[src/rtl/stopwatch_lap.sv]
// HH:MM:SS BCD stopwatch / countdown timer with a lap-time buffer that can be
// recalled onto the registered LCD digit outputs.
module stopwatch_lap #(
    parameter int unsigned CLK_HZ    = 50000000,
    parameter int unsigned LAP_DEPTH = 4,
    parameter int unsigned HOURS_MAX = 23
) (
    input  logic       clk,
    input  logic       reset,
    input  logic       start_stop,
    input  logic       lap,
    input  logic       clr,
    input  logic       mode,
    input  logic       load,
    input  logic [7:0] load_h,
    input  logic [7:0] load_m,
    input  logic [7:0] load_s,
    input  logic       recall_en,
    input  logic [3:0] recall_idx,
    output logic [3:0] H1,
    output logic [3:0] H0,
    output logic [3:0] M1,
    output logic [3:0] M0,
    output logic [3:0] S1,
    output logic [3:0] S0,
    output logic       running,
    output logic       done,
    output logic [4:0] lap_count,
    output logic       lap_full
);

    typedef enum logic [1:0] {IDLE, RUN, PAUSE, DONE} state_t;

    localparam int unsigned   PW       = $clog2(CLK_HZ);
    localparam logic [PW-1:0] PRE_LAST = PW'(CLK_HZ - 1);
    localparam logic [7:0]    HMAX_BCD = {4'(HOURS_MAX / 10), 4'(HOURS_MAX % 10)};

    state_t        state_q, state_d;
    logic          dir_q, dir_d;
    logic [PW-1:0] presc_q, presc_d;
    logic [23:0]   time_q, time_d;
    logic [4:0]    lap_cnt_q, lap_cnt_d;
    logic [23:0]   laps_q [LAP_DEPTH];
    logic [23:0]   laps_d [LAP_DEPTH];
    logic [23:0]   disp_q, disp_d;
    logic          done_q, done_d;
    logic          tick;
    logic          full;
    logic [7:0]    h_n, m_n, s_n;

    function automatic logic [7:0] bcd_inc(input logic [7:0] v);
        if (v[3:0] == 4'd9) return {v[7:4] + 4'd1, 4'd0};
        return {v[7:4], v[3:0] + 4'd1};
    endfunction

    function automatic logic [7:0] bcd_dec(input logic [7:0] v);
        if (v[3:0] == 4'd0) return {v[7:4] - 4'd1, 4'd9};
        return {v[7:4], v[3:0] - 4'd1};
    endfunction

    function automatic logic [3:0] sat9(input logic [3:0] n);
        return (n > 4'd9) ? 4'd9 : n;
    endfunction

    function automatic logic [7:0] clamp_ms(input logic [7:0] v);
        logic [3:0] t;
        logic [3:0] u;
        t = sat9(v[7:4]);
        u = sat9(v[3:0]);
        if (t > 4'd5) return 8'h59;
        return {t, u};
    endfunction

    function automatic logic [7:0] clamp_h(input logic [7:0] v);
        logic [3:0] t;
        logic [3:0] u;
        logic [6:0] val;
        t   = sat9(v[7:4]);
        u   = sat9(v[3:0]);
        val = 7'(t) * 7'd10 + 7'(u);
        if (32'(val) > HOURS_MAX) return HMAX_BCD;
        return {t, u};
    endfunction

    assign tick = (state_q == RUN) && (presc_q == PRE_LAST);
    assign full = (lap_cnt_q == 5'(LAP_DEPTH));

    always_comb begin
        state_d   = state_q;
        dir_d     = dir_q;
        presc_d   = presc_q;
        time_d    = time_q;
        lap_cnt_d = lap_cnt_q;
        laps_d    = laps_q;
        done_d    = 1'b0;
        h_n       = time_q[23:16];
        m_n       = time_q[15:8];
        s_n       = time_q[7:0];

        if (clr) begin
            state_d   = IDLE;
            time_d    = '0;
            presc_d   = '0;
            lap_cnt_d = '0;
        end else begin
            if (state_q == RUN) begin
                presc_d = tick ? '0 : presc_q + PW'(1);
                if (tick) begin
                    if (!dir_q) begin
                        if (s_n != 8'h59) s_n = bcd_inc(s_n);
                        else begin
                            s_n = '0;
                            if (m_n != 8'h59) m_n = bcd_inc(m_n);
                            else begin
                                m_n = '0;
                                h_n = (h_n != HMAX_BCD) ? bcd_inc(h_n) : '0;
                            end
                        end
                    end else if (time_q != '0) begin
                        if (s_n != 8'h00) s_n = bcd_dec(s_n);
                        else begin
                            s_n = 8'h59;
                            if (m_n != 8'h00) m_n = bcd_dec(m_n);
                            else begin
                                m_n = 8'h59;
                                h_n = bcd_dec(h_n);
                            end
                        end
                    end
                    time_d = {h_n, m_n, s_n};
                    if (dir_q && ({h_n, m_n, s_n} == '0)) begin
                        state_d = DONE;
                        done_d  = 1'b1;
                    end
                end
            end

            // A load pulse seen while running is dropped and does not mask start_stop/lap.
            if (load && (state_q != RUN)) begin
                time_d  = {clamp_h(load_h), clamp_ms(load_m), clamp_ms(load_s)};
                presc_d = '0;
                if (state_q == DONE) state_d = IDLE;
            end else if (start_stop) begin
                case (state_q)
                    IDLE: begin
                        state_d = RUN;
                        dir_d   = mode;
                        presc_d = '0;
                    end
                    RUN:     if (state_d != DONE) state_d = PAUSE;
                    PAUSE:   state_d = RUN;
                    default: state_d = state_q;
                endcase
            end else if (lap && ((state_q == RUN) || (state_q == PAUSE)) && !full) begin
                for (int unsigned i = 0; i < LAP_DEPTH; i++) begin
                    if (5'(i) == lap_cnt_q) laps_d[i] = time_q;
                end
                lap_cnt_d = lap_cnt_q + 5'd1;
            end
        end

        disp_d = time_q;
        if (recall_en) begin
            disp_d = '1;
            if ({1'b0, recall_idx} < lap_cnt_q) begin
                for (int unsigned i = 0; i < LAP_DEPTH; i++) begin
                    if (4'(i) == recall_idx) disp_d = laps_q[i];
                end
            end
        end
    end

    always_ff @(posedge clk or negedge reset) begin
        if (!reset) begin
            state_q   <= IDLE;
            dir_q     <= 1'b0;
            presc_q   <= '0;
            time_q    <= '0;
            lap_cnt_q <= '0;
            disp_q    <= '0;
            done_q    <= 1'b0;
            for (int unsigned i = 0; i < LAP_DEPTH; i++) laps_q[i] <= '0;
        end else begin
            state_q   <= state_d;
            dir_q     <= dir_d;
            presc_q   <= presc_d;
            time_q    <= time_d;
            lap_cnt_q <= lap_cnt_d;
            disp_q    <= disp_d;
            done_q    <= done_d;
            laps_q    <= laps_d;
        end
    end

    assign {H1, H0, M1, M0, S1, S0} = disp_q;
    assign running   = (state_q == RUN);
    assign done      = done_q;
    assign lap_count = lap_cnt_q;
    assign lap_full  = full;

endmodule

[config.mk]
export PLATFORM = asap7
export DESIGN_NAME = stopwatch_lap
export DESIGN_NICKNAME = d
export VERILOG_FILES = /design/src/rtl/stopwatch_lap.sv
export SDC_FILE = /design/constraint.sdc
export NUM_CORES = 1
export LEC_CHECK = 0
export ABC_AREA = 1
export BUFFER_PORTS_ARGS = -buffer_cell BUFx2_ASAP7_75t_R
export CELL_PAD_IN_SITES_DETAIL_PLACEMENT = 0
export CELL_PAD_IN_SITES_GLOBAL_PLACEMENT = 1
export CORE_MARGIN = 1
export CORE_UTILIZATION = 46
export CORNER = TC
export CTS_BUF_LIST = BUFx4_ASAP7_75t_R BUFx8_ASAP7_75t_R
export DETAILED_ROUTE_END_ITERATION = 10
export PLACE_DENSITY = 0.79
export SYNTH_ARGS = -nofsm -noshare
export SYNTH_HDL_FRONTEND = slang
export SYNTH_SLANG_ARGS = --single-unit
[constraint.sdc]
# times in ps, capacitances in fF
create_clock -name clk -period 390 [get_ports clk]
set_clock_uncertainty 10 [all_clocks]
set_input_delay 0 -clock clk [delete_from_list [all_inputs] [get_ports clk]]
set_output_delay 0 -clock clk [all_outputs]
set_load 5 [all_outputs]
==> results of run 1 <==
-- stage by stage --
stage,std cells,util [%],hold slack (ps),setup slack [ps]
after global placement,1615,52.3,16.7,0.0946
after CTS,1760,56.2,0.132,2.21
after detailed placement,1615,52.3,19.5,-4.01
after floorplan,1390,-,-31.2,2.10
after global routing,1781,57.0,0.335,-9.17
final,1781,57.0,2.18,1.18
-- timing repair --
| item | CTS | global route |
|---|---|---|
| endpoints found under the setup margin | 53 | 44 |
| setup buffers | 6 | 20 |
| hold buffers | 103 | 1 |
| hold endpoints to repair | 139 | 1 |
| pin swaps | 4 | 26 |
| cloned | 4 | 0 |
-- sequential cells by signal (all words and copies together), names as in the netlist --
signal,flops
dir_q,1
time_q,24
disp_q,24
lap_count,5
presc_q,26
done,1
state_q,2
laps_q,96
-- layer usage --
layer / GRT usage (%) / wire length [µm]
M7: 0 / 0
M2: 26.3 / 1470
M6: 0 / 0
M4: 2.33 / 379
M5: 2.11 / 75
M3: 21.8 / 1920
-- cell usage after synthesis (all sizes together) --
library cell  number
OA22               2
NOR2             173
AND5               2
XOR2              16
MAJ                1
NAND3             15
OR5                1
INV              146
OR4                3
OAI22              1
AOI22             40
BUF               68
OAI21             29
AO22               3
AO221             26
AOI21             27
TIEHI              1
AO32               5
AO21             132
OR2                2
OA211              7
AND4              10
AND3              48
OR3               13
NAND2            131
DFFASRHQN        179
FA                 1
NOR3              13
XNOR2              1
OA21              77
AOI211             2
AND2              37
-- logic make-up (layout without fill, tap and decap cells) --
family	Yosys count	count (layout)
compound gates	351	351
xor+xnor	17	17
fa+ha+maj	2	2
buf+inv	214	467
flops	179	179
other cells	1	179
simple gates	448	448
-- area by class of cell --
class / instances / area [µm²]
Inverter: 146 / 6.60
Timing Repair Buffer: 289 / 24.3
Sequential cell: 179 / 67.9
Clock inverter: 13 / 1.47
Fill cell: 1889 / 152
Multi-Input combinational cell: 818 / 85.3
Clock buffer: 19 / 3.18
Tap cell: 138 / 4.02
Tie cell: 179 / 7.83
-- final timing paths --
kind                            cells past startpoint     endpoint  slack [ps]
worst max-delay path                               10   laps_q[92]           1
worst min-delay path                                5    disp_q[1]           2
worst max register to register                     10   laps_q[92]           1
worst min register to register                      1   time_q[21]          51
max in group asynchronous                           6   laps_q[16]         273
min in group asynchronous                           6  presc_q[25]          11
-- critical path, delay by kind of cell (launching register included) --
kind / cells / cell delay [ps]
flip-flops: 1 / 77
AO/OA/AOI/OAI: 1 / 23
buffers and inverters: 2 / 44
AND/OR/NAND/NOR: 7 / 205
-- power by group --
| part | switching, µW | internal [µW] | total [µW] | leakage, µW |
|---|---|---|---|---|
| combinational | 274 | 211 | 485 | 0.117 |
| sequential | 37.2 | 496 | 533 | 0.0330 |
| clock | 219 | 174 | 394 | 0.00583 |
| total | 530 | 882 | 1410 | 0.156 |
==> results.toml, run 1 <==
[critical_path]
timing_worst_setup_path_type = "register to register"
max_stage_delay_ps = 77
crit_path_top_delay_cell = "DFFASRHQNx1"
launch_point_of_the_critical_path = "state_q[0]"
maximum_fanout_along_the_worst_path = 6
crit_path_start_kind = "register"
critPathCaptureType = "register"
cell_seen_most_often_among_critical_path_stages = "NAND2x1"
timing.rr.start = "state_q[0]"
cp_cell_sequence = "NAND2x1, AND3x1, AND3x4, NAND2x2, NOR2x2, INVx1, OR5x2, BUFx6f, NAND2x1, OA21x2"
worstPathRequired_ps = 443
crit_arrival_ps = 442

[yosys]
synth.lib_cells_used.distinct = 46
synth_compound_gate_area_share_pct = 23.1
postSynthRegisterBits = 179
syn-instance-count = 1212
yosys.area_share.adder_pct = 0.203
register_area_share_after_synthesis_pct = 41.1
yosysTopAreaCellShare_pct = 41.1
yosys.area_share.simple_pct = 26.1
post-synth-top-area-cell = "DFFASRHQNx1"
synth_xor_area_share_pct = 1.66
yosys-top-cells-area = "DFFASRHQNx1 41%, NOR2x1 8.7%, AO21x1 7.0%"
synth_comb_area_leader = "simple AND/OR/NAND/NOR gates"
synth_area_um2 = 165
yosysWarningCount = 1
synth.avg_cell_area_um2 = 0.136

[cells_and_area]
num_antenna_cells = 0
most-common-layout-cells = "179 x DFFASRHQNx1, 179 x TIEHIx1, 169 x BUFx2"
syn2layout_area_growth_pct = 21.5
post_route_cells_drive_above_1_share_pct = 31.2
layout.cell_area.non_filler_um2 = 201
final_net_count = 1667

[worst_hold_path]
min_path_type = "primary input to register"
hold_path_startpoint = "recall_en"

[power]
power.density_mw_per_mm2 = 7040
static-leakage-power_uw = 0.156
ir_drop_mv = 3.89
power.total_uw = 1410

[timing]
number_of_endpoints_with_negative_hold_slack_in_the_final_report = 0
timing.fmax_mhz = 2570
report.final.setup_viol = 0
period_minus_slack_ps = 389
max_slew.worst_pin.slew_ps = 220
finalCritPeriodShare_pct = 99.7
rsz0062_at_grt = "yes"
setup_total_neg_slack_ps = 0
slew-limit-headroom_pct = 31.3
timing_max_transition_violations_final = 0

[global_route]
grt_pass1_vias = 11200
grt_max_degree = 86
grt_usage_pct = 10.7
grt_pass1_wl_um = 5920
globalRoute.totalOverflow = 0

[cts]
tritoncts = "done"
cts-root-buf = "BUFx4"
cts_max_level = 4
clock_latency_ps = 83
max-clock-path-buffers = 2
clock-sinks = 179
tritoncts_buffer_count = 17
clkSlewWorstSetupHoldPaths_ps = 21

[floorplan]
fp.dieW_um = 20.9
rows = 69
io-pin-count = 68
die_height_um = 20.9
start_util_pct = 46.9
design.core.area_um2 = 352
dieArea_um2 = 439

[detailed_routing]
drt_iter0_drcs = 275
drt.antenna.violating_nets = 0
drt_drc_violations_left = 0
dr.pass1.iters = 4
finalWirelength_um = 3850
vias_per_cell = 7.03
wl_per_cell_um = 2.16
via_count = 12500

[outcome]
run_status = "finished, final reports clean"

[place]
post_dp_hpwl_um = 2690
place.gp.congestion = 0.582
placedInstanceArea_um2 = 184
port_buffers = 67

[run]
cap_violations = 0
(Power assumes the default switching activity.)
==> run 2: changes to the inputs <==
--- a/config.mk
+++ b/config.mk
@@ -7,8 +7,10 @@
 export LEC_CHECK = 0
 export ABC_AREA = 1
 export BUFFER_PORTS_ARGS = -buffer_cell BUFx2_ASAP7_75t_R
+export CAP_MARGIN = 40
 export CELL_PAD_IN_SITES_DETAIL_PLACEMENT = 0
 export CELL_PAD_IN_SITES_GLOBAL_PLACEMENT = 1
+export CORE_ASPECT_RATIO = 1.5
 export CORE_MARGIN = 1
 export CORE_UTILIZATION = 46
 export CORNER = TC
==> results.toml, run 2 (same netlist as run 1, synthesis figures left out) <==
[outcome]
run_status = "finished, final reports clean"

[power]
p_clk_share_pct = 27.9
power.share.sequential_pct = 38.4
ir_drop_mv = 2.48
static-leakage-power_uw = 0.156
power.density_mw_per_mm2 = 6960
p_sw_share_pct = 36.1
switchingPower_uw = 500
power.share.combinational_pct = 33.8
power_report.internal_total_uw = 887

[cells_and_area]
largest_reg_flops = 96
num_antenna_cells = 0
layout.cell_area.non_filler_um2 = 199
largest_registers = "laps_q x96, presc_q x26"
syn2layout_area_growth_pct = 20.7
post_route_cells_drive_above_1_share_pct = 28.9
largest_register = "laps_q"
final_net_count = 1635
most-common-layout-cells = "179 x DFFASRHQNx1, 179 x TIEHIx1, 164 x NOR2x1"
nFillCells = 1975

[critical_path]
maximum_fanout_along_the_worst_path = 10
timing_worst_setup_path_type = "register to register"
crit_arrival_ps = 421
crit_path_top_delay_cell = "DFFASRHQNx1"
cell_seen_most_often_among_critical_path_stages = "NAND2x1"
critPathCaptureType = "register"
cp_cell_sequence = "NAND2x1, AND3x1, AND3x1, NAND2x1, NOR2x2, INVx1, OR5x1, BUFx6f, BUFx12f, NAND2x1, OA21x2"
crit_path_start_kind = "register"
critPathBufInv = 3
worstPathRequired_ps = 427
critPathTopFamily = "simple AND/OR/NAND/NOR gates"
max_stage_delay_ps = 77

[cts]
cts_max_level = 4
tritoncts = "done"
clock-sinks = 179
tritoncts_buffer_count = 17
max-clock-path-buffers = 2
clkSlewWorstSetupHoldPaths_ps = 17
cts-root-buf = "BUFx8"
clock_latency_ps = 69

[detailed_routing]
drt_iter0_drcs = 268
drt_drc_violations_left = 0
drt.antenna.violating_nets = 0
wl_per_cell_um = 2.14
via_count = 12100
dr.pass1.iters = 4
vias_per_cell = 6.83
finalWirelength_um = 3810

[timing]
setup_total_neg_slack_ps = 0
timing_max_transition_violations_final = 0
period_minus_slack_ps = 384
rsz0062_at_grt = "yes"
slew-limit-headroom_pct = 46.3
report.final.setup_viol = 0
timing.fmax_mhz = 2600
finalCritPeriodShare_pct = 98.5
max_slew.worst_pin.slew_ps = 172
number_of_endpoints_with_negative_hold_slack_in_the_final_report = 0

[place]
place.gp.congestion = 0.598
post_dp_hpwl_um = 2840
placedInstanceArea_um2 = 188
port_buffers = 67

[floorplan]
dieArea_um2 = 440
rows = 85
io-pin-count = 68
start_util_pct = 46.7
die_height_um = 25.2
design.core.area_um2 = 353
fp.dieW_um = 17.5

[global_route]
grt_pass1_wl_um = 5910
grt_pass1_vias = 11200
grt_max_degree = 63
globalRoute.totalOverflow = 0
grt_usage_pct = 10.6

[run]
cap_violations = 0

[worst_hold_path]
min_path_type = "primary input to register"
==> run 2: cell types whose count changed in the layout (fill, tap and decap cells not counted), sizes merged <==
cell	change
INV	-6
BUF	-30
==> run 2: area by class of cell <==
type	instances	area (µm²)	share of cell area, %
Tap cell	170	4.96	2.49
Timing Repair Buffer	257	22.9	11.5
Tie cell	179	7.83	3.93
Sequential cell	179	67.9	34.1
Multi-Input combinational cell	818	84.6	42.5
Inverter	146	6.58	3.30
Clock buffer	21	3.67	1.84
Clock inverter	7	0.831	0.417
==> run 2: path summary, 6_finish.rpt <==
path                       slack, ps   startpoint  cells after the start          end
setup / recovery                   6   state_q[0]                     11   laps_q[90]
min in group asynchronous         12        reset                      6   laps_q[46]
setup reg to reg                   6   state_q[0]                     11   laps_q[90]
hold / removal                     3    load_s[5]                      5    time_q[5]
hold reg to reg                   56  presc_q[13]                      1  presc_q[13]
max in group asynchronous        302        reset                      6    disp_q[0]
==> run 2: layer usage <==
layer  vias up  track usage, %  wire (µm)
M7           -               0          0
M6           0               0          0
M5           0            2.19         75
M4          54            2.20        303
M3         599            24.2       2130
M2        6880            22.6       1300
M1        4606               -          -
==> run 2: worst register-to-register path: stages, from the launching register on <==
cell and delay [ps]:
DFFASRHQNx1 77, NAND2x1 29, AND3x1 29, AND3x1 28, NAND2x1 17, NOR2x2 20
INVx1 11, OR5x1 47, BUFx6f 27, BUFx12f 34, NAND2x1 12, OA21x2 23
==> run 2: power groups by stage <==
stage,combinational [µW],clock (µW),sequential [µW]
floorplan,365,0,534
global placement,443,0,545
detailed placement,444,0,546
CTS,461,390,533
global route,489,403,534
finish,468,386,532
==> run 2: timing repair <==
| action | CTS | global route |
|---|---|---|
| pin swaps | 0 | 10 |
| setup endpoints to repair | 2 | 56 |
| hold buffers | 62 | 1 |
| cloned | 0 | 1 |
| setup buffers | 3 | 10 |
| endpoints found under the hold margin | 97 | 3 |
==> run 2: stage by stage <==
| stage | setup WS [ps] | hold slack, ps | cells | total power, µW | utilization, % |
|---|---|---|---|---|---|
| final | 5.84 | 3.00 | 1777 | 1390 | 56.4 |
| after global routing | -3.34 | 0.409 | 1777 | 1430 | 56.4 |
| after CTS | 1.76 | 0.449 | 1765 | 1380 | 55.8 |
| after detailed placement | -4.88 | 16.3 | 1672 | 990 | 53.2 |
| after global placement | -0.186 | 15.2 | 1672 | 988 | 53.2 |
| after floorplan | 2.10 | -31.2 | 1390 | 899 | - |
==> run 3: changes to the inputs <==
--- a/config.mk
+++ b/config.mk
@@ -12,11 +12,11 @@
 export CELL_PAD_IN_SITES_GLOBAL_PLACEMENT = 1
 export CORE_ASPECT_RATIO = 1.5
 export CORE_MARGIN = 1
-export CORE_UTILIZATION = 46
+export CORE_UTILIZATION = 45
 export CORNER = TC
-export CTS_BUF_LIST = BUFx4_ASAP7_75t_R BUFx8_ASAP7_75t_R
+export CTS_BUF_LIST = BUFx16f_ASAP7_75t_R
 export DETAILED_ROUTE_END_ITERATION = 10
-export PLACE_DENSITY = 0.79
+export PLACE_DENSITY = 0.77
 export SYNTH_ARGS = -nofsm -noshare
 export SYNTH_HDL_FRONTEND = slang
 export SYNTH_SLANG_ARGS = --single-unit
==> results.toml, run 3 (same netlist as run 1, synthesis figures left out) <==
[critical_path]
timing_worst_setup_path_type = "register to register"
maximum_fanout_along_the_worst_path = 8
critPathCaptureType = "register"
crit_path_start_kind = "register"
crit_arrival_ps = 413
worstPathRequired_ps = 420

[outcome]
run_status = "finished, final reports clean"

[power]
p_sw_share_pct = 34.9
p_clk_share_pct = 35.3
power.share.combinational_pct = 30.3
switchingPower_uw = 543
power_report.internal_total_uw = 1010
static-leakage-power_uw = 0.156
power.total_uw = 1560
ir_drop_mv = 4.43
power.density_mw_per_mm2 = 7800
power.share.sequential_pct = 34.4

[cts]
tritoncts_buffer_count = 17
clock-sinks = 179
clock_latency_ps = 63
tritoncts = "done"
cts-root-buf = "BUFx16f"
clkSlewWorstSetupHoldPaths_ps = 15
cts_max_level = 4
max-clock-path-buffers = 2

[cells_and_area]
multi_input_comb_area_um2 = 84.8
num_antenna_cells = 0
nFillCells = 1965
syn2layout_area_growth_pct = 20.9
largest_register = "laps_q"
most-common-layout-cells = "179 x DFFASRHQNx1, 179 x TIEHIx1, 163 x NOR2x1"
largest_registers = "laps_q x96, presc_q x26"
largest_reg_flops = 96
final-seq-area_um2 = 67.9
post_route_cells_drive_above_1_share_pct = 28.2
final_net_count = 1615

[global_route]
grt_pass1_wl_um = 6110
grt_max_degree = 88
globalRoute.totalOverflow = 0
grt_pass1_vias = 11200
grt_usage_pct = 10.9

[detailed_routing]
via_count = 12100
drt_drc_violations_left = 0
drt_iter0_drcs = 273
finalWirelength_um = 3950
drt.antenna.violating_nets = 0
dr.pass1.iters = 4
vias_per_cell = 6.89
wl_per_cell_um = 2.25

[floorplan]
fp.dieW_um = 17.6
die_height_um = 25.5
dieArea_um2 = 449
io-pin-count = 68
design.core.area_um2 = 362
start_util_pct = 45.5
rows = 86

[timing]
timing.fmax_mhz = 2610
number_of_endpoints_with_negative_hold_slack_in_the_final_report = 0
finalCritPeriodShare_pct = 98.4
min_hold_slack_ps = 2.61
slew-limit-headroom_pct = 22.9
report.final.setup_viol = 0
max_slew.worst_pin.slew_ps = 247
period_minus_slack_ps = 384
timing_max_transition_violations_final = 0
setup_slack_ps = 6.38

[run]
cap_violations = 0

[place]
place.gp.congestion = 0.603
port_buffers = 67
post_dp_hpwl_um = 2930
dp_worst_setup_slack_ps = 4.23

[worst_hold_path]
min_path_type = "primary input to async pin"
-- run 3: cell types whose count changed in the layout (fill, tap and decap cells not counted), sizes merged --
cell and change:
BUF -24, INV +4, CKINVDC +1
-- run 3: layout make-up --
cell class	count	area share [%]
sequential	179	34.0
multi-input combinational	818	42.5
timing repair buffer	237	10.3
tap	172	2.51
clock buffer	17	2.73
tie	179	3.92
clock inverter	12	0.738
inverter	146	3.29
-- run 3: through the flow --
stage	cell area, µm²	cells	TNS, ps	util (%)
floorplan	173	1390	0	-
global placement	186	1659	0	51.4
detailed placement	186	1659	0	51.4
CTS	197	1741	0	54.4
global route	200	1760	-0.0544	55.1
finish	200	1760	0	55.1
-- run 3: what timing repair did --
action                                 4_1_cts  5_1_grt
setup buffers                                1       19
endpoints found under the hold margin      116        0
hold buffers                                52        0
setup endpoints to repair                   11       53
pin swaps                                    0       15
-- run 3: metal layers --
layer | global-route usage, % | routed length [µm]
M2 | 23.0 | 1340
M3 | 25.3 | 2260
M4 | 1.90 | 285
M5 | 2.18 | 73
M6 | 0 | 0
M7 | 0 | 0
-- run 3: worst max-delay path, cell delays in order (launching register included) --
cell and delay (ps):
DFFASRHQNx1 83, AND4x2 55, NAND2x2 18, NOR2x2 31, BUFx3 28, AOI21x1 10
OAI21x1 14, NAND2x1 18, OR3x1 34, NOR2x1 23, NAND3x2 18, AOI21x1 14
-- run 3: worst paths after layout --
check | to | startpoint | slack (ps) | depth (start not counted)
max in group asynchronous | laps_q[65] | reset | 277 | 5
min in group clk | time_q[5] | load_s[6] | 3 | 5
min | presc_q[1] | reset | 3 | 5
min reg2reg | presc_q[13] | presc_q[13] | 55 | 1
max | state_q[0] | time_q[13] | 6 | 11
max reg2reg | state_q[0] | time_q[13] | 6 | 11
-- run 3: power by group through the flow --
stage	sequential, µW	combinational [µW]	clock, µW
CTS	536	465	554
global route	538	493	569
detailed placement	544	453	0
global placement	543	453	0
finish	535	472	550
floorplan	534	365	0
